### src/rtl/regfile_mp.sv
// ============================================================================
//  Module      : regfile_mp
//  Description : Parametrised register file with NREAD combinational read
//                ports, one synchronous write port, hardwired-zero register 0
//                and a sequential clear engine that zeroes registers
//                1..DEPTH-1, one per clock.
//  Options     : REGFILE_BYPASS_EN - when defined, a write in flight is
//                forwarded to any read port addressing the same register
//                (write-first). Undefined: reads show stored contents only.
//  Ports       : clk    - clock, all state updates on rising edge
//                reset  - asynchronous active-high reset
//                we/wa/wd - write enable / address / data
//                ra     - NREAD packed read addresses (port i at i*AW)
//                rd     - NREAD packed read data (port i at i*WIDTH)
//                clr    - request sequential clear of registers 1..DEPTH-1
//                busy   - clear engine active (state flop)
//                wdrop  - a requested write is being ignored (busy)
//  Revision    : 1.0 - initial release
// ============================================================================
`default_nettype none

module regfile_mp #(
    parameter int  WIDTH = 32,
    parameter int  DEPTH = 32,
    parameter int  NREAD = 2,
    localparam int AW    = $clog2(DEPTH)
) (
    input  logic                   clk,
    input  logic                   reset,
    input  logic                   we,
    input  logic [AW-1:0]          wa,
    input  logic [WIDTH-1:0]       wd,
    input  logic [NREAD*AW-1:0]    ra,
    output logic [NREAD*WIDTH-1:0] rd,
    input  logic                   clr,
    output logic                   busy,
    output logic                   wdrop
);

    typedef enum logic [0:0] {
        IDLE  = 1'b0,
        CLEAR = 1'b1
    } state_t;

    localparam logic [AW-1:0] LAST_IDX = AW'(DEPTH - 1);

    state_t           state;
    logic [AW-1:0]    ci;
    logic [WIDTH-1:0] regs [DEPTH];
    logic             wr_en;

    // busy comes straight from the state flop, so it is glitch-free.
    assign busy  = (state == CLEAR);
    assign wdrop = we & busy;
    // Register 0 is never written; writes are locked out while clearing.
    assign wr_en = we & ~busy & (wa != '0);

    always_ff @(posedge clk or posedge reset) begin
        if (reset) begin
            state <= IDLE;
            ci    <= '0;
            for (int k = 0; k < DEPTH; k++) begin
                regs[k] <= '0;
            end
        end else begin
            case (state)
                IDLE: begin
                    // The edge that accepts clr clears nothing yet.
                    if (clr) begin
                        state <= CLEAR;
                        ci    <= AW'(1);
                    end
                end
                CLEAR: begin
                    regs[ci] <= '0;
                    // ci wraps to 0 after the last register (DEPTH is 2^AW).
                    ci       <= ci + 1'b1;
                    if (ci == LAST_IDX) begin
                        state <= IDLE;
                    end
                end
                default: begin
                    state <= IDLE;
                end
            endcase
            // wr_en is never active in CLEAR, so this cannot collide with
            // the clear write above.
            if (wr_en) begin
                regs[wa] <= wd;
            end
        end
    end

    for (genvar i = 0; i < NREAD; i++) begin : g_rd
        logic [AW-1:0]    addr;
        logic [WIDTH-1:0] data;

        assign addr = ra[i*AW +: AW];

        always_comb begin
            data = (addr == '0) ? '0 : regs[addr];
`ifdef REGFILE_BYPASS_EN
            // wr_en already excludes address 0 and dropped writes.
            if (wr_en && (addr == wa)) begin
                data = wd;
            end
`endif
        end

        assign rd[i*WIDTH +: WIDTH] = data;
    end

endmodule

`default_nettype wire

### config.mk
export PLATFORM = ihp-sg13g2
export DESIGN_NAME = regfile_mp
export DESIGN_NICKNAME = d
export VERILOG_FILES = /design/src/rtl/regfile_mp.sv
export SDC_FILE = /design/constraint.sdc
export NUM_CORES = 2
export LEC_CHECK = 0
export BUFFER_PORTS_ARGS = -buffer_cell sg13g2_buf_2
export CORE_UTILIZATION = 30
export DETAILED_ROUTE_END_ITERATION = 10
export GPL_TIMING_DRIVEN = 0
export SETUP_SLACK_MARGIN = 0.1
export SLEW_MARGIN = 20
export SYNTH_ARGS = -nofsm -noshare
export SYNTH_HDL_FRONTEND = slang
export SYNTH_SLANG_ARGS = --single-unit
### constraint.sdc
create_clock -name clk -period 30.4 [get_ports clk]
set_input_delay 4.56 -clock clk [delete_from_list [all_inputs] [get_ports clk]]
set_output_delay 4.56 -clock clk [all_outputs]
set_load 0.05 [all_outputs]
### After elaboration in Yosys (flattened, before gate mapping)

Cells that the tools add are included.

| storage, ports and cells | value |
|---|---|
| register bits after elaboration | 1030 |
| output and inout bits | 66 |
| logic and storage cells | 78 |

| cells by class | value |
|---|---|
| add/subtract/negate cells | 1 |
| order comparisons | 6 |
| eq/ne operators | 2 |
| muxes and demuxes | 20 |
| bitwise operators | 10 |
| reductions and logical operators | 5 |

Operator list:

| kind | number |
|---|---|
| 1024-bit 2-to-1 mux | 2 |
| 1024-bit AND | 1 |
| 1024-bit bitwise mux | 1 |
| 1024-bit inverter | 1 |
| 32-bit binary-select mux with 5-bit select | 2 |
| 32-bit demux with 5-bit select | 2 |
| 32-bit 2-to-1 mux | 8 |
| 6-bit >= comparator (second input constant) | 4 |
| 5-bit inverter with 6-bit output | 4 |
| 6-bit by 1-bit less-than comparator with 1-bit output (second input constant) | 2 |
| 5-bit zero test | 2 |
| 5-bit one-hot mux with 2 select lines | 1 |
| 5-bit by 1-bit adder with 5-bit output (second input constant) | 1 |
| 5-bit == test (second input constant) | 1 |
| 5-bit 2-to-1 mux | 1 |
| 5-bit nonzero test | 1 |
| 1-bit AND | 3 |
| 1-bit logical AND | 2 |
| 1-bit 2-to-1 mux | 2 |
| 2-bit inequality test (second input constant) | 1 |
| 1-bit one-hot mux with 2 select lines | 1 |
| 1-bit inverter | 1 |

### Logic depth before layout (Yosys ltp)

| logic depth | value |
|---|---|
| depth in word-level cells | 10 |
| mapped depth | 11 |

### Worst setup path after synthesis

Ideal clock, no wire load.

| path | value |
|---|---|
| path kind | input to output |
| start point | in ra[0] |
| end point | out rd[6] |
| arrival time | 5.885 ns |
| required time | 25.840 ns |
| setup slack | 19.955 ns |
| stages on the path | 7 |
| buffers on the path | 3 |
| path through | buf_2 buf_8 buf_4 o21ai_1 a221oi_1 a221oi_1 nor4_1 |

| on the way | value |
|---|---|
| longest elaborated chain between the ends | 5 |
| elaborated cells between the ends (all ways) | 6 |
| classes of those cells | mux: 4; bitwise: 1; reduce/logical: 1 |

RTL lines:

| element | RTL line | source |
|---|---|---|
| from (decl) | 33 | `input logic [NREAD*AW-1:0] ra,` |
| 5-bit inverter with 6-bit output (not written as such) | 101 | `data = (addr == '0) ? '0 : regs[addr];` |
| 32-bit binary-select mux with 5-bit select | 101 |  |
| 32-bit 2-to-1 mux (not written as such) (2 in a row) | 101 |  |
| 32-bit 2-to-1 mux * | 101 |  |
| to (decl) | 34 | `output logic [NREAD*WIDTH-1:0] rd,` |

Mark *: on every way between the ends. The rest lies on a longest branch, timed or not. The select of a mux whose other input is x is not followed.

### Worst setup path in the final report

| path | value |
|---|---|
| start point | in ra[2] |
| end point | out rd[30] |

The elaborated chain is that of the path after synthesis.

==> flow_summary_export.csv <==
group,metric,value,unit
die,fp.dieArea,402000,um2
global_routing,overflow,0,
setup_path,crit_fanout,8,
global_routing,antenna_found_initial,21,
clock_network,numCtsBuffers,178,
power,p_switching,1140,uW
timing,drv_fanout,1,
synthesis,yosys_warnings,1,
place,dp.cells,6288,
timing,final.setup_skew,0.0328,ns
synthesis,synth_comb_area_leader,"multiplexers",
synthesis,syn_area_per_cell,19.6,um2
synthesis,netlist_instances,5502,
status,status,"finished with violations",
synthesis,yosysTopAreaCell,"dfrbpq_1",
final_layout,drive_gt1_share,11.9,%
clock_network,clock_sinks,1030,
synthesis,post-synth-top-count-cell,"nand2_1",
final_layout,instances_no_fill,6479,
final_layout,final_area,122000,um2
worst_hold_path,hold_path_class,"register to register",
final_layout,finalNetCount,6519,
power,swShare,24.2,%
timing,fin_crit_sh,41.4,%
synthesis,synth_area_leaders,"dfrbpq_1, mux4_1, nand2_1, o21ai_1, a22oi_1",
die,die_w,634,um
place,place_ws,17.98,ns
synthesis,synth.top_cell.area_share,46.9,%
synthesis,synth.distinct_cells,34,
synthesis,synth-compound-area-share,11.8,%
synthesis,muxShareOfSynthArea,20.5,%
status,violations,"fanout limit",
power,clockPowerShare,28.1,%
die,pin_count,117,
power,irDropWorstVdd,827,uV
flow_run,drv_cap,0,
drt,metal4_length,77400,um
synthesis,synth_fp_nets,5553,
global_routing,grt_pass1_wl,533000,um
setup_path,critical_path_arrival,8.03,ns
global_routing,grt_usage,12.6,%
synthesis,synth_area,108000,um2
place,gp_congestion,0.646,
global_routing,grt_max_degree,17,
synthesis,synth_xor_area_share,0.0270,%
drt,wl_metal2,164000,um
timing,relSlewSlack,61.7,%
power,power_leakage,15.6,uW
timing,finalHoldViolCount,0,
clock_network,root_buffer,"buf_16",
timing,setup_viol,0,
clock_network,cts_setup_buffers,0,
setup_path,worst_setup_path_end_kind,"primary output",
clock_network,cts_hold_buf,0,
die,initial_core_util,30.1,%
timing,fmax,79.4,MHz
timing,slew_violations,0,
synthesis,ys_seq_elements,1030,
die,rows,158,
synthesis,synthFlopType,"dfrbpq_1",
timing,worst_slack,17.81,ns
clock_network,ctsHtreeMaxLevel,5,
place,dpl_cell_area,114000,um2
drt,routed_wl,409000,um
power,p_comb_share,19.1,%
place,hpwl,343000,um
synthesis,synth-simple-area-share,9.50,%
drt,vias,55500,
drt,drt_iter0_markers,8270,
timing,grt_setup_unrepaired,"no",
clock_network,insertion_delay,0.44,ns
clock_network,cts_tree,"done",
drt,wl_per_cell,63.2,um
power,p_seq_share,52.8,%
clock_network,ctsResizeCount,0,
timing,min_period,12.59,ns
timing,finalSetupTns,0,ns
place,portBuffers,70,
setup_path,crit_type,"input pin to primary output",
drt,drtPass1Iterations,6,
final_layout,area_delta_synth_final,13.0,%
die,die_h,634,um
power,p_int,3560,uW
setup_path,cp_data_required_time,25.84,ns
power,p_per_area,38.7,nW/um2
drt,vias_per_cell,8.57,
timing,worst_pin_slew,0.960,ns
drt,wl_metal3,165000,um
setup_path,crit_path_start_kind,"input pin",
synthesis,ys_seq_area_share,46.9,%
clock_network,clockBufferDepth,4,
die,core_area,357000,um2
power,power.total,4710,uW
die,nWellTaps,0,
drt,post-route-drc-count,0,
global_routing,grt_pass1_vias,49700,
drt,drtAntennaViolNets,0,
synthesis,synth_commonest_cells,"nand2_1, dfrbpq_1, o21ai_1, inv_1, a22oi_1",
clock_network,cts.clk_slew.worst_paths,0.02,ns
==> cell usage in the layout, fill, tap and decap left out, types with 4 or more instances in the layout <==
master        n
nand2_1    1060
dfrbpq_1   1030
buf_1       894
o21ai_1     625
inv_1       559
a22oi_1     513
mux4_1      489
buf_4       204
buf_2       199
buf_16      191
mux2_1      188
buf_8       136
a221oi_1     68
nor2_1       55
nand3_1      51
nor2b_1      50
nand2b_1     35
a21oi_1      31
nor3_2       15
a21oi_2      13
nor3_1       12
antennanp    11
and2_1       10
nand3b_1      7
and3_1        6
nor4_2        5
inv_2         4
nand4_1       4
==> flip-flops by register name, summed over array words and instances, names as in the netlist <==
name / count
regs: 1024
ci: 5
busy: 1
==> worst paths after layout <==
| check | startpoint | to | slack [ns] | cells past startpoint |
|---|---|---|---|---|
| setup / recovery | ra[2] | rd[30] | 17.81 | 11 |
| hold / removal | regs[994] | regs[994] | 0.29 | 1 |
| setup reg to reg | busy | regs[896] | 27.87 | 14 |
| hold reg to reg | regs[994] | regs[994] | 0.29 | 1 |
| max in group asynchronous | reset | regs[324] | 24.16 | 8 |
| min in group asynchronous | reset | regs[376] | 5.12 | 4 |
==> logic make-up after synthesis <==
kind of cell,Yosys count
and+or+nand+nor,1322
AOI/OAI and AO/OA,1250
buffers and inverters,1221
DFF,1030
muxes,677
xor gates and xnor gates,2
==> through the flow <==
step                util (%)  hold slack [ns]
floorplan                  -            0.266
global placement        30.3            0.275
detailed placement      31.8            0.281
CTS                     34.0            0.291
global route            34.0            0.301
finish                  34.1            0.290
==> per-layer routing <==
metal   global-route usage, %  vias to the layer above  part of all wire [%]
Metal1                      -                    22800                     -
Metal2                   28.4                    27200                    40
Metal3                   18.2                     5250                    40
Metal4                   4.89                      300                    19
Metal5                  0.181                        -                  0.84
==> layout make-up <==
| type | instances | area (um2) |
|---|---|---|
| antenna | 11 | 59.9 |
| sequential | 1030 | 50500 |
| fill | 22200 | 236000 |
| buffer | 659 | 9180 |
| clock inverter | 1 | 7.26 |
| inverter | 562 | 3060 |
| clock buffer | 179 | 8120 |
| multi-input combinational | 3251 | 45000 |
| timing repair buffer | 786 | 5830 |
==> critical path, cell delays in order <==
cell and delay [ns]:
buf_4 0.12, buf_8 0.11, buf_1 0.32, buf_4 0.25, buf_1 0.42, buf_2 0.34, buf_1 0.56, mux4_1 0.26
a221oi_1 0.36, a22oi_1 0.46, buf_2 0.25
==> power by group through the flow <==
stage / Clock [uW] / Combinational [uW] / Sequential, uW
CTS: 1290 / 873 / 2470
detailed placement: 0 / 867 / 2480
global route: 1340 / 939 / 2500
finish: 1320 / 902 / 2490
floorplan: 0 / 590 / 2530
global placement: 0 / 797 / 2640
No activity file was read; power rests on OpenSTA's default activity.
